$ cat config.mk
export PLATFORM = ihp-sg13g2
export DESIGN_NAME = instr_decode
export DESIGN_NICKNAME = d
export VERILOG_FILES = /design/src/rtl/instr_decode.sv
export SDC_FILE = /design/constraint.sdc
export NUM_CORES = 1
export LEC_CHECK = 0
export ABC_CLOCK_PERIOD_IN_PS = 2930
export BUFFER_PORTS_ARGS = -buffer_cell sg13g2_buf_2
export CORE_UTILIZATION = 55
export CTS_BUF_LIST = sg13g2_buf_4 sg13g2_buf_8 sg13g2_buf_16
export CTS_CLUSTER_DIAMETER = 100
export CTS_CLUSTER_SIZE = 8
export DETAILED_ROUTE_END_ITERATION = 8
export PLACE_DENSITY = 0.83
export REMOVE_ABC_BUFFERS = 1
export SETUP_SLACK_MARGIN = 0.05
export SYNTH_ARGS = -nofsm -noshare
export SYNTH_HDL_FRONTEND = slang
export SYNTH_SLANG_ARGS = --single-unit
$ cat constraint.sdc
create_clock -name i_clk -period 2.93 [get_ports i_clk]
set_clock_uncertainty 0.15 [all_clocks]
set_input_delay 0.1465 -clock i_clk [delete_from_list [all_inputs] [get_ports i_clk]]
set_output_delay 0.1465 -clock i_clk [all_outputs]
set_load 0.05 [all_outputs]
$ cat src/rtl/instr_decode.sv
// RV32IM instruction decoder with a 2-entry output/skid buffer and illegal-word counter.
// Define RV32M_DECODE_EN to decode the M extension; otherwise M-type words decode as illegal.
module instr_decode (
    input  logic        i_clk,
    input  logic        i_rst_n,
    input  logic        i_flush,
    input  logic        i_IR_DV,
    input  logic [31:0] i_IR,
    output logic        o_IR_ready,
    output logic        o_DV,
    input  logic        i_ready,
    output logic [31:0] o_instruction,
    output logic [31:0] o_IR,
    output logic [4:0]  o_rs1,
    output logic [4:0]  o_rs2,
    output logic [4:0]  o_rd,
    output logic        o_illegal,
    output logic [15:0] o_illegal_cnt
);

    localparam logic [5:0] CODE_ILLEGAL = 6'd63;

    function automatic logic [5:0] decode(input logic [31:0] ir);
        logic [6:0] opcode;
        logic [2:0] f3;
        logic [6:0] f7;
        logic [5:0] code;
        opcode = ir[6:0];
        f3     = ir[14:12];
        f7     = ir[31:25];
        code   = CODE_ILLEGAL;
        case (opcode)
            7'b0110011: begin
                if (f7 == 7'b0000000) begin
                    case (f3)
                        3'd0: code = 6'd0;
                        3'd1: code = 6'd2;
                        3'd2: code = 6'd3;
                        3'd3: code = 6'd4;
                        3'd4: code = 6'd5;
                        3'd5: code = 6'd6;
                        3'd6: code = 6'd8;
                        default: code = 6'd9;
                    endcase
                end else if (f7 == 7'b0100000) begin
                    if (f3 == 3'd0)      code = 6'd1;
                    else if (f3 == 3'd5) code = 6'd7;
                end
`ifdef RV32M_DECODE_EN
                else if (f7 == 7'b0000001) begin
                    code = 6'd10 + {3'd0, f3};
                end
`endif
            end
            7'b0010011: begin
                case (f3)
                    3'd0: code = 6'd18;
                    3'd2: code = 6'd19;
                    3'd3: code = 6'd20;
                    3'd4: code = 6'd21;
                    3'd6: code = 6'd22;
                    3'd7: code = 6'd23;
                    3'd1: if (f7 == 7'b0000000) code = 6'd24;
                    default: begin
                        if (f7 == 7'b0000000)      code = 6'd25;
                        else if (f7 == 7'b0100000) code = 6'd26;
                    end
                endcase
            end
            7'b0000011: begin
                case (f3)
                    3'd0: code = 6'd27;
                    3'd1: code = 6'd28;
                    3'd2: code = 6'd29;
                    3'd4: code = 6'd30;
                    3'd5: code = 6'd31;
                    default: code = CODE_ILLEGAL;
                endcase
            end
            7'b0100011: begin
                case (f3)
                    3'd0: code = 6'd32;
                    3'd1: code = 6'd33;
                    3'd2: code = 6'd34;
                    default: code = CODE_ILLEGAL;
                endcase
            end
            7'b1100011: begin
                case (f3)
                    3'd0: code = 6'd35;
                    3'd1: code = 6'd36;
                    3'd4: code = 6'd37;
                    3'd5: code = 6'd38;
                    3'd6: code = 6'd39;
                    3'd7: code = 6'd40;
                    default: code = CODE_ILLEGAL;
                endcase
            end
            7'b1101111: code = 6'd41;
            7'b1100111: if (f3 == 3'd0) code = 6'd42;
            7'b0110111: code = 6'd43;
            7'b0010111: code = 6'd44;
            default:    code = CODE_ILLEGAL;
        endcase
        return code;
    endfunction

    logic        out_vld_q, out_vld_d;
    logic [5:0]  out_code_q, out_code_d;
    logic [31:0] out_ir_q, out_ir_d;
    logic        skid_vld_q, skid_vld_d;
    logic [5:0]  skid_code_q, skid_code_d;
    logic [31:0] skid_ir_q, skid_ir_d;
    logic [15:0] cnt_q, cnt_d;

    logic [5:0]  new_code;
    logic        accept;
    logic        pop;

    assign new_code = decode(i_IR);
    // o_IR_ready is simply the registered skid-empty flag, so accept never depends on i_ready.
    assign accept   = i_IR_DV & ~skid_vld_q & ~i_flush;
    assign pop      = out_vld_q & i_ready;

    always_comb begin
        out_vld_d   = out_vld_q;
        out_code_d  = out_code_q;
        out_ir_d    = out_ir_q;
        skid_vld_d  = skid_vld_q;
        skid_code_d = skid_code_q;
        skid_ir_d   = skid_ir_q;
        cnt_d       = cnt_q;

        if (i_flush) begin
            out_vld_d  = 1'b0;
            skid_vld_d = 1'b0;
        end else if (out_vld_q && !pop) begin
            if (accept) begin
                skid_vld_d  = 1'b1;
                skid_code_d = new_code;
                skid_ir_d   = i_IR;
            end
        end else if (skid_vld_q) begin
            out_vld_d  = 1'b1;
            out_code_d = skid_code_q;
            out_ir_d   = skid_ir_q;
            skid_vld_d = 1'b0;
        end else begin
            out_vld_d = accept;
            if (accept) begin
                out_code_d = new_code;
                out_ir_d   = i_IR;
            end
        end

        if (accept && (new_code == CODE_ILLEGAL) && (cnt_q != 16'hFFFF))
            cnt_d = cnt_q + 16'd1;
    end

    always_ff @(posedge i_clk or negedge i_rst_n) begin
        if (!i_rst_n) begin
            out_vld_q   <= 1'b0;
            out_code_q  <= CODE_ILLEGAL;
            out_ir_q    <= 32'd0;
            skid_vld_q  <= 1'b0;
            skid_code_q <= CODE_ILLEGAL;
            skid_ir_q   <= 32'd0;
            cnt_q       <= 16'd0;
        end else begin
            out_vld_q   <= out_vld_d;
            out_code_q  <= out_code_d;
            out_ir_q    <= out_ir_d;
            skid_vld_q  <= skid_vld_d;
            skid_code_q <= skid_code_d;
            skid_ir_q   <= skid_ir_d;
            cnt_q       <= cnt_d;
        end
    end

    assign o_IR_ready    = ~skid_vld_q;
    assign o_DV          = out_vld_q;
    assign o_instruction = {26'd0, out_code_q};
    assign o_IR          = out_ir_q;
    assign o_rs1         = out_ir_q[19:15];
    assign o_rs2         = out_ir_q[24:20];
    assign o_rd          = out_ir_q[11:7];
    assign o_illegal     = out_vld_q & (out_code_q == CODE_ILLEGAL);
    assign o_illegal_cnt = cnt_q;

endmodule

$ cat ihp-sg13g2_excerpts/config.mk
# From ihp-sg13g2/config.mk (excerpt)
# A value set with ?= is a default, which the design's own settings replace.
export DONT_USE_CELLS += \
sg13g2_lgcp_1 \
sg13g2_sighold \
sg13g2_slgcp_1 \
sg13g2_dfrbp_2
export MIN_ROUTING_LAYER    ?= Metal2
export MAX_ROUTING_LAYER    ?= Metal5
$ cat ihp-sg13g2_excerpts/tech.lef
# From ihp-sg13g2/lef/sg13g2_tech.lef (excerpt)
LAYER Metal1
  TYPE ROUTING ;
  DIRECTION HORIZONTAL ;
  PITCH 0.42 ;
  WIDTH 0.16 ;
END Metal1
LAYER Metal2
  TYPE ROUTING ;
  DIRECTION VERTICAL ;
  PITCH 0.48 ;
  WIDTH 0.20 ;
END Metal2
LAYER Metal3
  TYPE ROUTING ;
  DIRECTION HORIZONTAL ;
  PITCH 0.42 ;
  WIDTH 0.20 ;
END Metal3
LAYER Metal4
  TYPE ROUTING ;
  DIRECTION VERTICAL ;
  PITCH 0.48 ;
  WIDTH 0.20 ;
END Metal4
LAYER Metal5
  TYPE ROUTING ;
  DIRECTION HORIZONTAL ;
  PITCH 0.42 ;
  WIDTH 0.20 ;
END Metal5
# From ihp-sg13g2/lef/sg13g2_stdcell.lef (excerpt)
SITE CoreSite
  CLASS CORE ;
  SIZE 0.48 BY 3.78 ;
END CoreSite
$ cat ihp-sg13g2_excerpts/setRC.tcl
# From ihp-sg13g2/setRC.tcl (excerpt)
# Resistance in kohm and capacitance in pF, per um of wire. Final timing uses extracted values instead.
set_layer_rc -layer Metal2 -resistance 2.53519E-03 -capacitance 1.69121E-04
set_layer_rc -layer Metal3 -resistance 1.54329E-03 -capacitance 1.82832E-04
set_layer_rc -layer Metal4 -resistance 6.31424E-04 -capacitance 1.66454E-04
set_layer_rc -layer Metal5 -resistance 6.84051E-04 -capacitance 8.57431E-05
set_wire_rc -signal -resistance 2.07259E-03 -capacitance 1.73072E-04
set_wire_rc -clock -resistance 2.48603E-03 -capacitance 1.44812E-04
$ cat ihp-sg13g2_excerpts/cells.lib
/* Parts of the Liberty data used for synthesis and timing (excerpt, values as in the source). It
   holds, for a selection of cell families, the type with the most total area after synthesis of the
   first run. It also covers part of the worst setup path after layout of the first run. Delay
   tables are given for some arcs of that path, cut to the rows and columns near its slews and
   loads. Of an arc's conditions, only those that set its delay on the path are kept. The other
   tables are samples, cut to their first index points. Everything else is left out. */
/* ihp-sg13g2/lib/sg13g2_stdcell_typ_1p20V_25C.lib */
library (sg13g2_stdcell_typ_1p20V_25C) {
  delay_model : table_lookup;
  capacitive_load_unit (1,pf);
  leakage_power_unit : "1pW";
  time_unit : "1ns";
  voltage_unit : "1V";
  input_threshold_pct_fall : 50;
  input_threshold_pct_rise : 50;
  nom_temperature : 25;
  nom_voltage : 1.2;
  output_threshold_pct_fall : 50;
  output_threshold_pct_rise : 50;
  slew_lower_threshold_pct_fall : 20;
  slew_lower_threshold_pct_rise : 20;
  slew_upper_threshold_pct_fall : 80;
  slew_upper_threshold_pct_rise : 80;
  operating_conditions (sg13g2_stdcell_typ_1p20V_25C) {
    process : 1;
    temperature : 25;
    voltage : 1.2;
  }
  lu_table_template (TIMING_DELAY_7x7ds1) {
    variable_1 : input_net_transition;
    variable_2 : total_output_net_capacitance;
  }
  power_lut_template (passive_POWER_7x1ds1) {
    variable_1 : input_transition_time;
  }
  cell (sg13g2_a21oi_1) {
    area : 9.072;
    cell_leakage_power : 114.477;
    pin (Y) {
      direction : "output";
      function : "!((A1*A2)+B1)";
    }
    pin (A1) {
      direction : "input";
      capacitance : 0.00301392;
      rise_capacitance : 0.00298592;
      fall_capacitance : 0.00304192;
    }
    pin (A2) {
      direction : "input";
      capacitance : 0.00304949;
      rise_capacitance : 0.00309582;
      fall_capacitance : 0.00300316;
    }
    pin (B1) {
      direction : "input";
      capacitance : 0.00287829;
      rise_capacitance : 0.0029488;
      fall_capacitance : 0.00280779;
    }
  }
  cell (sg13g2_and2_1) {
    area : 9.072;
    pin (X) {
      direction : "output";
      function : "(A*B)";
      timing () {
        related_pin : "A";
        timing_sense : positive_unate;
        timing_type : combinational;
        cell_rise (TIMING_DELAY_7x7ds1) {
          index_1 ("0.0186, 0.0966");
          index_2 ("0.001, 0.0234");
          values ( \
            "0.0662975, 0.135082", \
            "0.0984872, 0.168245" \
          );
        }
      }
    }
    pin (A) {
      direction : "input";
      capacitance : 0.00254256;
      rise_capacitance : 0.00254437;
      fall_capacitance : 0.00254074;
    }
    pin (B) {
      direction : "input";
      capacitance : 0.00253612;
      rise_capacitance : 0.0025895;
      fall_capacitance : 0.00248274;
    }
  }
  cell (sg13g2_buf_1) {
    area : 7.2576;
    pin (X) {
      direction : "output";
      function : "A";
      timing () {
        related_pin : "A";
        timing_sense : positive_unate;
        timing_type : combinational;
        cell_fall (TIMING_DELAY_7x7ds1) {
          index_1 ("0.0966, 0.174");
          index_2 ("0.0234, 0.039, 0.0648");
          values ( \
            "0.142136, 0.177085, 0.234525", \
            "0.163464, 0.198522, 0.256115" \
          );
        }
      }
    }
    pin (A) {
      direction : "input";
      capacitance : 0.00226339;
      rise_capacitance : 0.00229273;
      fall_capacitance : 0.00223405;
    }
  }
  cell (sg13g2_dfrbpq_1) {
    area : 48.9888;
    cell_leakage_power : 510.516;
    pin (Q) {
      direction : "output";
      function : "IQ";
    }
    pin (CLK) {
      direction : "input";
      capacitance : 0.00276968;
      rise_capacitance : 0.00296935;
      fall_capacitance : 0.00253673;
      internal_power () {
        rise_power (passive_POWER_7x1ds1) {
          index_1 ("0.0186, 0.0966");
          values ( \
            "0.0110468, 0.0106605" \
          );
        }
      }
    }
    pin (D) {
      direction : "input";
      capacitance : 0.00141962;
      rise_capacitance : 0.00140953;
      fall_capacitance : 0.00142972;
    }
    pin (RESET_B) {
      direction : "input";
      capacitance : 0.00508666;
      rise_capacitance : 0.00509659;
      fall_capacitance : 0.00507838;
    }
    ff (IQ,IQN) {
      clear : "RESET_B'";
      clocked_on : "CLK";
      next_state : "D";
    }
  }
  cell (sg13g2_mux2_1) {
    area : 18.144;
    cell_leakage_power : 246.339;
    pin (X) {
      direction : "output";
      function : "(!S*A0)+(S*A1)";
    }
    pin (A0) {
      direction : "input";
      capacitance : 0.00278055;
      rise_capacitance : 0.00282301;
      fall_capacitance : 0.00273808;
    }
    pin (A1) {
      direction : "input";
      capacitance : 0.00288461;
      rise_capacitance : 0.0029269;
      fall_capacitance : 0.00284232;
    }
    pin (S) {
      direction : "input";
      capacitance : 0.00505031;
      rise_capacitance : 0.00509659;
      fall_capacitance : 0.00500403;
    }
  }
  cell (sg13g2_nand4_1) {
    area : 10.8864;
    pin (Y) {
      direction : "output";
      function : "!(A*B*C*D)";
      timing () {
        related_pin : "C";
        timing_sense : negative_unate;
        timing_type : combinational;
        cell_fall (TIMING_DELAY_7x7ds1) {
          index_1 ("0.174, 0.3294, 0.6408");
          index_2 ("0.001, 0.0234, 0.039");
          values ( \
            "0.122763, 0.31317, 0.436788", \
            "0.149237, 0.359991, 0.487556", \
            "0.184844, 0.43981, 0.57861" \
          );
        }
      }
    }
    pin (A) {
      direction : "input";
      capacitance : 0.00287103;
      rise_capacitance : 0.00290247;
      fall_capacitance : 0.00283958;
    }
    pin (B) {
      direction : "input";
      capacitance : 0.00301034;
      rise_capacitance : 0.00310698;
      fall_capacitance : 0.00291369;
    }
    pin (C) {
      direction : "input";
      capacitance : 0.00302907;
      rise_capacitance : 0.00313842;
      fall_capacitance : 0.00291972;
    }
    pin (D) {
      direction : "input";
      capacitance : 0.00299934;
      rise_capacitance : 0.00312127;
      fall_capacitance : 0.00287742;
    }
  }
  cell (sg13g2_nor4_2) {
    area : 21.7728;
    pin (Y) {
      direction : "output";
      function : "!(A+B+C+D)";
      timing () {
        related_pin : "C";
        timing_sense : negative_unate;
        timing_type : combinational;
        cell_rise (TIMING_DELAY_7x7ds1) {
          index_1 ("0.0966, 0.174, 0.3294");
          index_2 ("0.001, 0.0468");
          values ( \
            "0.115165, 0.392629", \
            "0.13108, 0.416917", \
            "0.153907, 0.466131" \
          );
        }
      }
    }
    pin (A) {
      direction : "input";
      capacitance : 0.00575888;
      rise_capacitance : 0.00569235;
      fall_capacitance : 0.0058254;
    }
    pin (B) {
      direction : "input";
      capacitance : 0.00571716;
      rise_capacitance : 0.00569981;
      fall_capacitance : 0.0057345;
    }
    pin (C) {
      direction : "input";
      capacitance : 0.00567206;
      rise_capacitance : 0.00570015;
      fall_capacitance : 0.00564397;
    }
    pin (D) {
      direction : "input";
      capacitance : 0.00553397;
      rise_capacitance : 0.00571868;
      fall_capacitance : 0.00534926;
    }
  }
  cell (sg13g2_xnor2_1) {
    area : 14.5152;
    pin (Y) {
      direction : "output";
      function : "!(A^B)";
      timing () {
        related_pin : "B";
        timing_sense : positive_unate;
        timing_type : combinational;
        when : "A";
        cell_fall (TIMING_DELAY_7x7ds1) {
          index_1 ("0.0186, 0.0966, 0.174");
          index_2 ("0.001, 0.0234, 0.039");
          values ( \
            "0.0719399, 0.16319, 0.226812", \
            "0.103958, 0.197621, 0.261463", \
            "0.124748, 0.219568, 0.283388" \
          );
        }
      }
    }
    pin (A) {
      direction : "input";
      capacitance : 0.00562179;
      rise_capacitance : 0.00565498;
      fall_capacitance : 0.0055886;
    }
    pin (B) {
      direction : "input";
      capacitance : 0.00508831;
      rise_capacitance : 0.00510961;
      fall_capacitance : 0.00506701;
    }
  }
}
Word level (Yosys, flattened, before mapping)
Index checks and enable logic that the tools add are counted.
Widths: inputs -> output; s select.

word-level totals
  output and inout bits = 98
  register bits = 94
  bits of input ports = 37
  logic and storage cells = 70

cells by class
  equality and inequality tests = 22
  bitwise operators = 7
  add/sub/neg operators = 1
  mux-type cells = 24
  reductions and logical operators = 9

operator list
  cell                   count
  $mux 32                2
  $mux 6                 9
  $pmux 6 s9             1
  $pmux 6 s7             1
  $pmux 5 s6             1
  $pmux 6 s5             1
  $eq 7x6->1 const B     4
  $pmux 4 s7             1
  $eq 7x7->1 const B     3
  $add 16x1->16 const B  1
  $ne 16x16->1 const B   1
  $pmux 5 s3             1
  $eq 7x5->1 const B     2
  $eq 3x3->1 const B     4
  $eq 6x6->1 const B     2
  $eq 7x2->1 const B     1
  $logic_not 7->1        1
  $eq 3x2->1 const B     2
  $mux 1                 6
  $reduce_and 3->1       2
  $mux 5                 1
  $and 1x1->1            4
  $eq 3x1->1 const B     1
  $logic_and 1x1->1      3
  6 further kinds        8

Logic depth before layout (Yosys ltp)
Gate-level depths: netlist of the first run.

  depth in word-level cells = 9
  gate-level depth with buffers = 11
  depth with buffers taken out = 7

Least setup slack after synthesis of the first run
No wires, ideal clock.

  kind = reg2reg
  start point = reg cnt_q[2] (netlist: o_illegal_cnt[2])
  end point = reg cnt_q[1] (netlist: o_illegal_cnt[1])
  setup time = 0.132 ns
  data arrival time = 1.432 ns
  data required time = 2.648 ns
  buffers on the path = 2
  slack = 1.216 ns
  clock period less this slack = 1.714 ns
  stages on the path, launching flop included = 10
  cells stage by stage = dfrbpq_1 -> nand4_1 -> nor3_1 -> and4_1 -> nand2_1 -> and2_1 -> buf_2 -> buf_2 -> nand3_1 -> xnor2_1

between the ends
  cells in the longest elaborated chain, start to end = 2

ends and longest elaborated chain
  element                   RTL line  RTL
  start: declaration        114       logic [15:0] cnt_q, cnt_d;
  start signal: assignment  176       cnt_q <= cnt_d;
  $ne 16x16->1              156       if (accept && (new_code == CODE_ILLEGAL) && (cnt_q != 16'hFFFF))
  $logic_and 1x1->1         156

Every way passes these cells.
A chain may end at the register's enable or synchronous reset.

Worst setup path after layout of the first run
  start point = in i_IR[1]
  end point = reg cnt_q[7] (netlist: o_illegal_cnt[7])

between the ends
  cells in the longest elaborated chain, start to end = 5
  elaborated cells between the ends (all ways) = 13
  classes of those cells = eq/ne: 10; mux: 1; reduce/logical: 2

ends and longest elaborated chain
  element                                   RTL line  RTL
  start: declaration                        8         input logic [31:0] i_IR,
  $eq 7x5->1, or another cell as far along  32        case (opcode)
  $pmux 6 s9 *                              32
  $eq 6x6->1 *                              156
  $logic_and 1x1->1 * (2 in a row)          156

Every way passes the cells marked *; elsewhere a longest branch is shown, timed or not.

Cells and area after synthesis of the first run, for the excerpt's cell types
instances and area
  library cell                   count  total area (um2)
  dfrbpq_1                       94     4,604.9
  a21oi_1                        77     698.5
  mux2_1                         32     580.6
  buf_1                          71     515.3
  and2_1                         43     390.1
  xnor2_1                        14     203.2
  nand4_1                        15     163.3
  nor4_2                         2      43.5
  types not in the excerpt (25)  206    1,886.8
  all cells                      554    9,086.3

Cell delays on the worst setup path of the routed design of the first run
With extracted wires. A load is pins plus wire; the timer also models wire resistance, so a delay can differ from the table's value at that load.

launch
  kind = in2reg
  input arrival = 0.1465 ns

arc by arc
  library cell   arc     transitions   wire delay to the input (ns)  input transition (ns)  load capacitance (pF)  cell delay (ns)  arrival at the output (ns)
  dlygate4sd3_1  A to X  rise to rise  0.0000                        0.0001                 0.0039                 0.3455           0.4921
  buf_2          A to X  rise to rise  0.0000                        0.0378                 0.0138                 0.0850           0.5770
  nand2_1        A to Y  rise to fall  0.0001                        0.0392                 0.0194                 0.1169           0.6941
  buf_1          A to X  fall to fall  0.0005                        0.1205                 0.0386                 0.1823           0.8769
  nor4_2         C to Y  fall to rise  0.0006                        0.1248                 0.0223                 0.2511           1.1286
  nand4_1        C to Y  rise to fall  0.0002                        0.2419                 0.0086                 0.2020           1.3308
  nand3_1        C to Y  fall to rise  0.0000                        0.1423                 0.0140                 0.1234           1.4543
  and2_1         A to X  rise to rise  0.0000                        0.0937                 0.0141                 0.1380           1.5922
  buf_1          A to X  rise to rise  0.0002                        0.0691                 0.0260                 0.1444           1.7369
  buf_1          A to X  rise to rise  0.0002                        0.1120                 0.0350                 0.1857           1.9227
  nand4_1        B to Y  rise to fall  0.0005                        0.1484                 0.0086                 0.1742           2.0974
  xnor2_1        B to Y  fall to fall  0.0001                        0.1363                 0.0049                 0.1311           2.2286

end of the path
  data arrival time = 2.2286 ns
  data required time = 3.1204 ns
  slack = 0.8918 ns

==> run_results.csv, run 1 <==
group,metric,value,unit
clock_tree,cts_tree,"built",
sta,finalCriticalPeriod,2040,ps
detailed_routing,firstDrtPassIters,5,
cells_and_area,fillCellCount,696,
sta,drv_fanout,1,
place,dpl.hpwl,14300,um
sta,fmax,491,MHz
synthesis,syn_avg_cell_area,16.4,um^2
pwr,pwr_density_cell,356,mW/mm^2
critical_path,worstSetupPathType,"in2reg",
place,gp_congestion,0.586,
sta,grt_setup_unrepaired,"false",
pwr,p_int,3.08,mW
pwr,p_clk_share,30.0,%
hold_path,holdCritPathClass,"in2reg",
synthesis,ys.flop_type,"dfrbpq_1",
detailed_routing,metal2Wirelength,10300,um
global_routing,globalRouteTotalUtil,9.67,%
global_routing,grt_overflow,0,
clock_tree,h-tree-depth,4,
clock_tree,insertion_delay,460,ps
synthesis,synthTopCellsByCount,"94 x dfrbpq_1, 77 x a21oi_1, 71 x buf_1",
place,place.port_buffers,108,
floorplan,core_region_area,0.0160,mm^2
floorplan,io_pins,135,
sta,tns,0,ps
cells_and_area,final_cells,717,
detailed_routing,first_iter_violations,307,
run,max_cap_viol_count,0,
synthesis,synth_top_cell_by_area,"dfrbpq_1",
synthesis,netlist_area,0.00909,mm^2
synthesis,synthTopCellsByArea,"dfrbpq_1 51%, a21oi_1 7.7%, mux2_1 6.4%",
run_status,violations,"max-fanout violations",
cells_and_area,drive_gt1_share,18.0,%
critical_path,worstPathArrival,2230,ps
pwr,switching_power,0.936,mW
floorplan,start_util,56.8,%
sta,relSlewSlack,82.9,%
detailed_routing,metal4_length,971,um
detailed_routing,wl_metal3,7590,um
clock_tree,cts-root-buf,"buf_4",
synthesis,synth_warnings,1,
clock_tree,clockBufferDepth,2,
detailed_routing,vias,4437,
sta,hold_viol,0,
cells_and_area,antenna_cells,0,
sta,setup_viol,0,
run_status,outcome,"finished, violations left",
floorplan,row_count,33,
detailed_routing,wire_per_inst,26.3,um
critical_path,path_max_fanout,8,
cells_and_area,syn_to_final_growth,24.5,%
floorplan,die_w,164,um
critical_path,end_kind,"flop",
global_routing,first_global_vias,4471,
place,dp.cells,661,
synthesis,synth_cell_type_count,33,
floorplan,n_tap_cell,0,
synthesis,synth-seq-area-share,50.7,%
sta,worst_pin_slew,429,ps
synthesis,ys_seq_elements,94,
critical_path,startpoint_type,"input pin",
detailed_routing,route.detailed.drc,0,
global_routing,grt_max_degree,17,
critical_path,crit_required,3120,ps
detailed_routing,wl,18900,um
clock_tree,cts_sinks,94,
sta,fin_crit_sh,69.6,%
clock_tree,path_clk_slew,40,ps
floorplan,dieHeight,164,um
pwr,p_seq_share,52.4,%
global_routing,grt_pass1_wl,29700,um
detailed_routing,ant_nets,0,
sta,maxSlewViolCount,0,
pwr,combPwrFrac,17.6,%
detailed_routing,avgViaCountPerCell,6.19,
pwr,swShare,23.3,%
pwr,cellLeakagePower,384,nW
pwr,irDropWorstVdd,0.00396,V
global_routing,antenna_found_initial,0,
synthesis,synth.most_common_cell,"dfrbpq_1",
synthesis,synth_top_area_share,50.7,%
floorplan,die-area,0.0267,mm^2
cells_and_area,nets,754,
clock_tree,cts_made_buffers,17,
synthesis,postSynthCellCount,554,
clock_tree,cts-resized-gates,0,
[final cells by class]
cell class,count,area (um^2),share of cell area [%]
clock buffers,17,740,6.54
clock inverters,2,10.9,0.0962
inverters,15,81.6,0.722
multi-input cells,362,3690,32.7
flip-flops and latches,94,4600,40.7
tie cells,26,189,1.67
repair buffers,201,1990,17.6
[worst max-delay path, stage by stage]
cell and delay (ps):
dlygate4sd3_1 350, buf_2 80, nand2_1 120, buf_1 180, nor4_2 250, nand4_1 200, nand3_1 120, and2_1 140
buf_1 140, buf_1 190, nand4_1 170, xnor2_1 130
[through the flow]
stage / setup slack, ps / hold WS (ps) / utilization (%) / total power [mW] / area, um^2
2_1_floorplan: -474 / 49.2 / - / 2.56 / 8570
3_3_place_gp: 948 / 121 / 62.3 / 2.77 / 9960
3_5_place_dp: 813 / 125 / 62.3 / 2.79 / 9960
4_1_cts: 930 / 41.2 / 70.8 / 4.03 / 11300
5_1_grt: 780 / 77.5 / 70.8 / 4.15 / 11300
6_report: 892 / 71.2 / 70.8 / 4.02 / 11300
[power by group through the flow]
stage	Clock [mW]	Sequential, mW	Combinational [mW]
after floorplan	0	2.33	0.222
after global placement	0	2.11	0.660
after detailed placement	0	2.12	0.671
after CTS	1.22	2.11	0.705
after global routing	1.27	2.13	0.752
final	1.21	2.11	0.706
[cells by family after synthesis]
logic type | after synthesis | synth area share, %
simple gates | 198 | 19.7
compound gates | 116 | 12.0
buf+inv | 97 | 8.59
flops | 94 | 50.7
mux | 32 | 6.39
xor+xnor | 16 | 2.56
other cells | 1 | 0.0799
[metal layers]
metal	global-route usage [%]	vias to the layer above	part of all wire [%]
Metal2	26.4	2038	55
Metal1	-	2224	-
Metal4	0.325	0	5.1
Metal5	0	-	0
Metal3	13.5	175	40
[flip-flops by register name, summed over array words and instances (netlist names)]
signal / cells
o_IR: 32
skid_vld_q: 1
o_DV: 1
out_code_q: 6
o_illegal_cnt: 16
skid_code_q: 6
skid_ir_q: 32
[cell usage in the layout, fill, tap and decap left out]
master	count
nor3_2	1
xor2_1	2
inv_1	17
and4_1	1
nor4_2	2
buf_16	16
nor3_1	9
or3_1	5
nand2_1	25
xnor2_1	14
a21oi_1	77
a22oi_1	5
nand4_1	15
dfrbpq_1	94
nand2b_1	11
mux2_1	32
dlygate4sd3_1	37
buf_2	108
a21o_1	3
or4_1	1
and3_2	1
or2_1	2
a221oi_1	3
tielo	26
nand3b_1	2
nor2b_1	6
buf_1	56
o21ai_1	28
and2_1	43
nor2_1	46
and3_1	4
buf_4	1
nand3_1	18
nor4_1	6
[final timing paths]
| kind | startpoint | to | slack, ps | cells past startpoint |
|---|---|---|---|---|
| worst max register to register | skid_vld_q | o_IR[26] | 1150 | 7 |
| worst max-delay path | i_IR[1] | o_illegal_cnt[7] | 890 | 12 |
| worst min-delay path | i_IR[13] | out_code_q[2] | 70 | 6 |
| worst min register to register | skid_ir_q[5] | skid_ir_q[5] | 140 | 2 |
| min in group asynchronous | i_rst_n | skid_ir_q[22] | 170 | 2 |
| max in group asynchronous | i_rst_n | o_illegal_cnt[1] | 1740 | 5 |
[repair_timing]
action,CTS,global route
setup buffers,0,0
hold endpoints to repair,89,0
hold buffers,37,0
Note: power is estimated with default switching activity, not from simulation.
==> run 2, diff against run 1 <==
--- a/config.mk
+++ b/config.mk
@@ -5,14 +5,15 @@
 export SDC_FILE = /design/constraint.sdc
 export NUM_CORES = 1
 export LEC_CHECK = 0
-export ABC_CLOCK_PERIOD_IN_PS = 2930
+export ABC_AREA = 1
+export ABC_CLOCK_PERIOD_IN_PS = 1700
 export BUFFER_PORTS_ARGS = -buffer_cell sg13g2_buf_2
-export CORE_UTILIZATION = 55
+export CORE_UTILIZATION = 49
 export CTS_BUF_LIST = sg13g2_buf_4 sg13g2_buf_8 sg13g2_buf_16
 export CTS_CLUSTER_DIAMETER = 100
 export CTS_CLUSTER_SIZE = 8
 export DETAILED_ROUTE_END_ITERATION = 8
-export PLACE_DENSITY = 0.83
+export PLACE_DENSITY = 0.78
 export REMOVE_ABC_BUFFERS = 1
 export SETUP_SLACK_MARGIN = 0.05
 export SYNTH_ARGS = -nofsm -noshare
==> constraint.sdc (replaced) <==
create_clock -name i_clk -period 1.7 [get_ports i_clk]
set_clock_uncertainty 0.15 [all_clocks]
set_input_delay 0.085 -clock i_clk [delete_from_list [all_inputs] [get_ports i_clk]]
set_output_delay 0.085 -clock i_clk [all_outputs]
set_load 0.05 [all_outputs]
==> run 2 against run 1 <==
The run still ends with max-fanout violations unresolved; largest cell class unchanged; sequential power increased by 73%; setup slack lost 870 ps; global-route usage decreased by 0.81 points; non-clock buffer count up 45; first-iteration DRC count is 34% lower; sequential share of layout area decreased by 2.5 points; register-to-register slack lost 1100 ps; count of clock-buffer cells in the layout did not move; largest power group unchanged; final area is 6.7% higher; final cell count rose by 16%.
==> run_results.csv, run 2 <==
group,metric,value,unit
sta,setup_viol,0,
clock_tree,cts_tree,"built",
synthesis,netlist_area,0.00918,mm^2
sta,grt_setup_unrepaired,"true",
floorplan,core_region_area,0.0180,mm^2
synthesis,postSynthCellCount,609,
critical_path,startpoint_type,"flop",
synthesis,ys_seq_elements,94,
run_status,outcome,"finished, violations left",
floorplan,dieHeight,172,um
sta,hold_viol,0,
synthesis,synth_cell_type_count,29,
place,placedInstanceArea,0.0104,mm^2
synthesis,synth_warnings,1,
clock_tree,cts_sinks,94,
sta,fmax,595,MHz
pwr,p_clk_share,29.5,%
synthesis,synthTopCellsByCount,"115 x nand2_1, 94 x dfrbpq_1, 81 x o21ai_1",
place,place.port_buffers,108,
cells_and_area,multi_input_area,0.00371,mm^2
critical_path,worstSetupPathType,"reg2reg",
detailed_routing,avgViaCountPerCell,5.60,
floorplan,row_count,35,
detailed_routing,wl,19500,um
sta,drv_fanout,1,
detailed_routing,route.detailed.drc,0,
sta,fin_crit_sh,98.8,%
sta,maxSlewViolCount,0,
detailed_routing,ant_nets,0,
pwr,cellLeakagePower,465,nW
floorplan,die-area,0.0295,mm^2
cells_and_area,drive_gt1_share,21.7,%
clock_tree,path_clk_slew,40,ps
synthesis,synth_top_cell_by_area,"dfrbpq_1",
hold_path,holdCritPathClass,"in2reg",
cells_and_area,antenna_cells,0,
detailed_routing,vias,4650,
pwr,switching_power,1.70,mW
cells_and_area,nets,868,
sta,holdWs,52.7,ps
global_routing,globalRouteTotalUtil,8.87,%
pwr,swShare,23.9,%
floorplan,start_util,50.9,%
cells_and_area,syn_to_final_growth,31.5,%
pwr,irDropWorstVdd,0.0134,V
detailed_routing,first_iter_violations,202,
synthesis,synth_top_area_share,50.2,%
synthesis,ys.flop_type,"dfrbpq_1",
synthesis,syn_avg_cell_area,15.1,um^2
clock_tree,clockBufferDepth,2,
synthesis,synth.most_common_cell,"nand2_1",
pwr,p_seq_share,51.3,%
clock_tree,insertion_delay,460,ps
detailed_routing,firstDrtPassIters,4,
synthesis,synthTopCellsByArea,"dfrbpq_1 50%, nand2_1 9.1%, o21ai_1 8.0%",
detailed_routing,wire_per_inst,23.5,um
global_routing,grt_pass1_wl,30200,um
floorplan,n_tap_cell,0,
sta,tns,0,ps
critical_path,end_kind,"flop",
cells_and_area,fillCellCount,872,
pwr,p_int,5.41,mW
cells_and_area,layout_commonest_cell,"buf_2",
global_routing,antenna_found_initial,0,
run_status,violations,"max-fanout violations",
run,max_cap_viol_count,0,
global_routing,first_global_vias,4757,
critical_path,path_max_fanout,2,
cells_and_area,design_area,0.0121,mm^2
critical_path,crit_required,1900,ps
cells_and_area,mostFrequentLayoutCells,"114 x buf_2, 112 x nand2_1, 91 x dfrbpq_1, 85 x buf_1, 81 x o21ai_1",
clock_tree,cts-root-buf,"buf_4",
place,dpl.hpwl,14600,um
pwr,combPwrFrac,19.3,%
global_routing,grt_overflow,0,
pwr,pwr_density_cell,589,mW/mm^2
global_routing,grt_max_degree,17,
floorplan,die_w,172,um
sta,finalCriticalPeriod,1680,ps
sta,worst_pin_slew,329,ps
place,gp_congestion,0.535,
cells_and_area,seqCellArea,0.00461,mm^2
critical_path,worstPathArrival,1880,ps
clock_tree,cts_made_buffers,17,
cells_and_area,post-route-util,66.9,%
synthesis,synth-seq-area-share,50.2,%
sta,relSlewSlack,86.9,%
floorplan,io_pins,135,
clock_tree,h-tree-depth,4,
## run 2: cell types whose count changed in the layout (fill, tap and decap cells not counted), sizes merged, moves of 15 or more
cell / change
nand2: +112
a21oi: -65
o21ai: +53
inv: +50
buf: +43
and2: -42
nor2: -20
nand3: +15
## run 2: path summary, 6_finish.rpt
kind | start | end | slack, ps | cells after the start
worst max register to register | o_illegal_cnt[1] | o_illegal_cnt[8] | 20 | 16
worst min register to register | skid_ir_q[2] | skid_ir_q[2] | 140 | 2
worst max-delay path | o_illegal_cnt[1] | o_illegal_cnt[8] | 20 | 16
min in group asynchronous | i_rst_n | skid_vld_q | 110 | 2
max in group asynchronous | i_rst_n | out_code_q[1] | 770 | 4
worst min-delay path | i_IR[17] | skid_ir_q[17] | 50 | 4
## run 2: stage by stage
stage	setup WS [ps]	total power, mW	std cells
5_1_grt	-101	7.36	831
2_1_floorplan	-1430	4.52	566
6_report	20.4	7.11	831
4_1_cts	32.2	7.14	824
3_3_place_gp	61.4	4.92	757
3_5_place_dp	-99.9	4.96	757
## run 2: layer usage
layer / vias up / GRT usage (%) / wire, um
Metal1: 2424 / - / -
Metal2: 2103 / 23.5 / 10700
Metal3: 123 / 12.9 / 7920
Metal4: 0 / 0.292 / 939
Metal5: - / 0 / 0
## run 2: timing repair
action                     in CTS  in global routing
gates resized for setup         1                 20
pin swaps                       0                  6
hold buffers                   39                  0
setup endpoints to repair       9                 17
hold endpoints to repair      114                  0
setup buffers                   9                  7
## run 2: final cells by class
cell class / count / area share [%]
Sequential cell: 94 / 38.2
Multi-Input combinational cell: 381 / 30.7
Timing Repair Buffer: 246 / 20.3
Clock buffer: 17 / 6.13
Inverter: 65 / 2.99
Tie cell: 26 / 1.56
Clock inverter: 2 / 0.0902
## run 2: kinds of logic (layout without fill, tap and decap cells)
kind of cell / Yosys count / after routing / share of synthesized area [%]
xor+xnor: 10 / 10 / 1.58
mux: 32 / 32 / 6.33
buf+inv: 133 / 330 / 9.71
other cells: 1 / 26 / 0.0791
flops: 94 / 94 / 50.2
compound gates: 95 / 95 / 9.45
simple gates: 244 / 244 / 22.7
## run 2: worst max-delay path, stage by stage (launching register included)
cell	delay [ps]
dfrbpq_2	190
nand2_2	60
nor3_2	80
nand4_1	160
buf_1	100
buf_1	60
buf_1	60
buf_1	70
buf_1	70
buf_1	60
buf_1	60
buf_1	60
buf_1	80
nor2_2	60
xnor2_1	90
nand3_1	90
nand2_2	50
## run 2: power by group through the flow
stage	sequential (mW)	clock [mW]	combinational, mW
CTS	3.64	2.13	1.36
global route	3.68	2.21	1.47
floorplan	4.08	0	0.437
finish	3.65	2.10	1.37
global placement	3.66	0	1.26
detailed placement	3.67	0	1.29
==> run 3, diff against run 2 <==
--- a/config.mk
+++ b/config.mk
@@ -8,12 +8,12 @@
 export ABC_AREA = 1
 export ABC_CLOCK_PERIOD_IN_PS = 1700
 export BUFFER_PORTS_ARGS = -buffer_cell sg13g2_buf_2
-export CORE_UTILIZATION = 49
+export CORE_UTILIZATION = 46
 export CTS_BUF_LIST = sg13g2_buf_4 sg13g2_buf_8 sg13g2_buf_16
 export CTS_CLUSTER_DIAMETER = 100
 export CTS_CLUSTER_SIZE = 8
 export DETAILED_ROUTE_END_ITERATION = 8
-export PLACE_DENSITY = 0.78
+export PLACE_DENSITY = 0.74
 export REMOVE_ABC_BUFFERS = 1
 export SETUP_SLACK_MARGIN = 0.05
 export SYNTH_ARGS = -nofsm -noshare
==> run 3 against run 2 <==
The flow finishes with violations (max-fanout violations, negative setup slack); critical path type unchanged; final cell count decreased by 0.84%; count of clock-buffer cells in the layout unchanged; total power decreased by 0.80%; critical endpoint is now o_illegal_cnt[12]; register-to-register slack got worse by 30 ps; critical path depth decreased by 4; sequential cell count unchanged.
==> run_results.csv, run 3 (synthesis gave the netlist of run 2 again) <==
group,metric,value,unit
cells_and_area,multi_input_area,0.00374,mm^2
floorplan,n_tap_cell,0,
sta,hold_viol,0,
global_routing,antenna_found_initial,0,
sta,relSlewSlack,89.9,%
pwr,cellLeakagePower,541,nW
global_routing,grt_overflow,0,
clock_tree,cts-root-buf,"buf_8",
global_routing,grt_max_degree,17,
cells_and_area,mostFrequentLayoutCells,"118 x buf_2, 105 x nand2_1, 92 x dfrbpq_1, 82 x buf_1, 81 x o21ai_1",
sta,maxSlewViolCount,0,
floorplan,row_count,36,
place,gp_congestion,0.519,
sta,grt_setup_unrepaired,"true",
cells_and_area,fillCellCount,954,
cells_and_area,post-route-util,62.6,%
detailed_routing,wl,19200,um
global_routing,first_global_vias,4742,
critical_path,crit_required,1730,ps
detailed_routing,vias,4562,
global_routing,grt_pass1_wl,30400,um
detailed_routing,firstDrtPassIters,4,
critical_path,worstSetupPathType,"reg2reg",
run,max_cap_viol_count,0,
sta,finalCriticalPeriod,1710,ps
critical_path,cp_common_cell,"nand2_2",
critical_path,startpoint_type,"flop",
critical_path,path_max_fanout,7,
clock_tree,h-tree-depth,4,
floorplan,die-area,0.0311,mm^2
floorplan,io_pins,135,
pwr,pwr_density_cell,589,mW/mm^2
floorplan,die_w,176,um
floorplan,core_region_area,0.0191,mm^2
sta,worst_pin_slew,253,ps
detailed_routing,route.detailed.drc,0,
floorplan,start_util,48.0,%
run_status,outcome,"finished, violations left",
place,dpl.hpwl,14800,um
place,place.port_buffers,108,
cells_and_area,antenna_cells,0,
cells_and_area,drive_gt1_share,22.2,%
place,post-place-ws,-41.8,ps
cells_and_area,syn_to_final_growth,30.4,%
detailed_routing,wire_per_inst,23.3,um
critical_path,slowest_delay,180,ps
sta,drv_fanout,1,
floorplan,dieHeight,176,um
run_status,violations,"max-fanout violations, negative setup slack",
sta,fmax,586,MHz
critical_path,reg2reg_slack,-5,ps
clock_tree,clockBufferDepth,2,
hold_path,holdCritPathClass,"in2reg",
critical_path,end_kind,"flop",
critical_path,worstPathArrival,1730,ps
clock_tree,cts_sinks,94,
cells_and_area,layout_commonest_cell,"buf_2",
clock_tree,path_clk_slew,30,ps
sta,fin_crit_sh,100,%
detailed_routing,avgViaCountPerCell,5.54,
clock_tree,cts_tree,"built",
critical_path,cp_slowest_cell,"dfrbpq_2",
detailed_routing,ant_nets,0,
critical_path,timing.critical_path.cells,"nand2_2 > nor3_2 > nand4_1 > nor3_2 > nand4_1 > nor3_2 > nand3_1 > buf_2 > buf_8 > nand2_2 > nand2_2 > nand2_2",
pwr,irDropWorstVdd,0.00742,V
detailed_routing,first_iter_violations,210,
global_routing,globalRouteTotalUtil,8.43,%
cells_and_area,nets,861,
sta,setup_ws,-5.11,ps
sta,setup_viol,1,
cells_and_area,seqCellArea,0.00461,mm^2
clock_tree,insertion_delay,290,ps
clock_tree,cts_made_buffers,17,
[run 3: layout make-up]
| cell class | instances | share of cell area [%] |
|---|---|---|
| sequential | 94 | 38.5 |
| inverter | 65 | 2.97 |
| clock inverter | 2 | 0.0909 |
| multi-input combinational | 381 | 31.3 |
| clock buffer | 17 | 6.26 |
| tie | 26 | 1.58 |
| timing repair buffer | 239 | 19.3 |
[run 3: layer usage]
layer | part of all wire [%] | global-route usage, % | wire, um
Metal2 | 56 | 22.7 | 10800
Metal3 | 42 | 12.2 | 7990
Metal4 | 1.9 | 0 | 365
Metal5 | 0 | 0 | 0
[run 3: worst paths after layout]
path	from	end	cells after the start
worst max-delay path	o_illegal_cnt[0]	o_illegal_cnt[12]	12
worst min-delay path	i_IR[2]	o_IR[2]	4
worst max register to register	o_illegal_cnt[0]	o_illegal_cnt[12]	12
worst min register to register	skid_ir_q[21]	skid_ir_q[21]	2
max in group asynchronous	i_rst_n	o_IR[12]	3
min in group asynchronous	i_rst_n	skid_ir_q[9]	2
[run 3: what timing repair did]
item	4_1_cts	5_1_grt
setup buffers	4	5
gates resized for setup	1	26
hold buffers	36	0
pin swaps	1	8
endpoints found under the hold margin	57	0
endpoints found under the setup margin	15	23
[run 3: critical path, delay by kind of cell, from the launching register on]
kind,cells,cell delay (ps)
DFF,1,180
and+or+nand+nor,10,1040
buffers and inverters,2,220
[run 3: stage by stage]
stage	power [mW]	hold WS, ps	cells	setup TNS (ps)	cell area (um^2)
2_1_floorplan	4.52	17.1	566	-83080	8820
3_3_place_gp	4.93	105	760	0	10400
3_5_place_dp	4.96	109	760	-458	10400
4_1_cts	7.09	2.82	819	0	11800
5_1_grt	7.32	28.6	824	-1580	12000
6_report	7.06	18.5	824	-5.11	12000
[run 3: where the power goes]
part | internal [mW] | switching [mW] | total [mW]
combinational | 0.452 | 0.900 | 1.35
sequential | 3.51 | 0.138 | 3.65
clock | 1.41 | 0.646 | 2.06
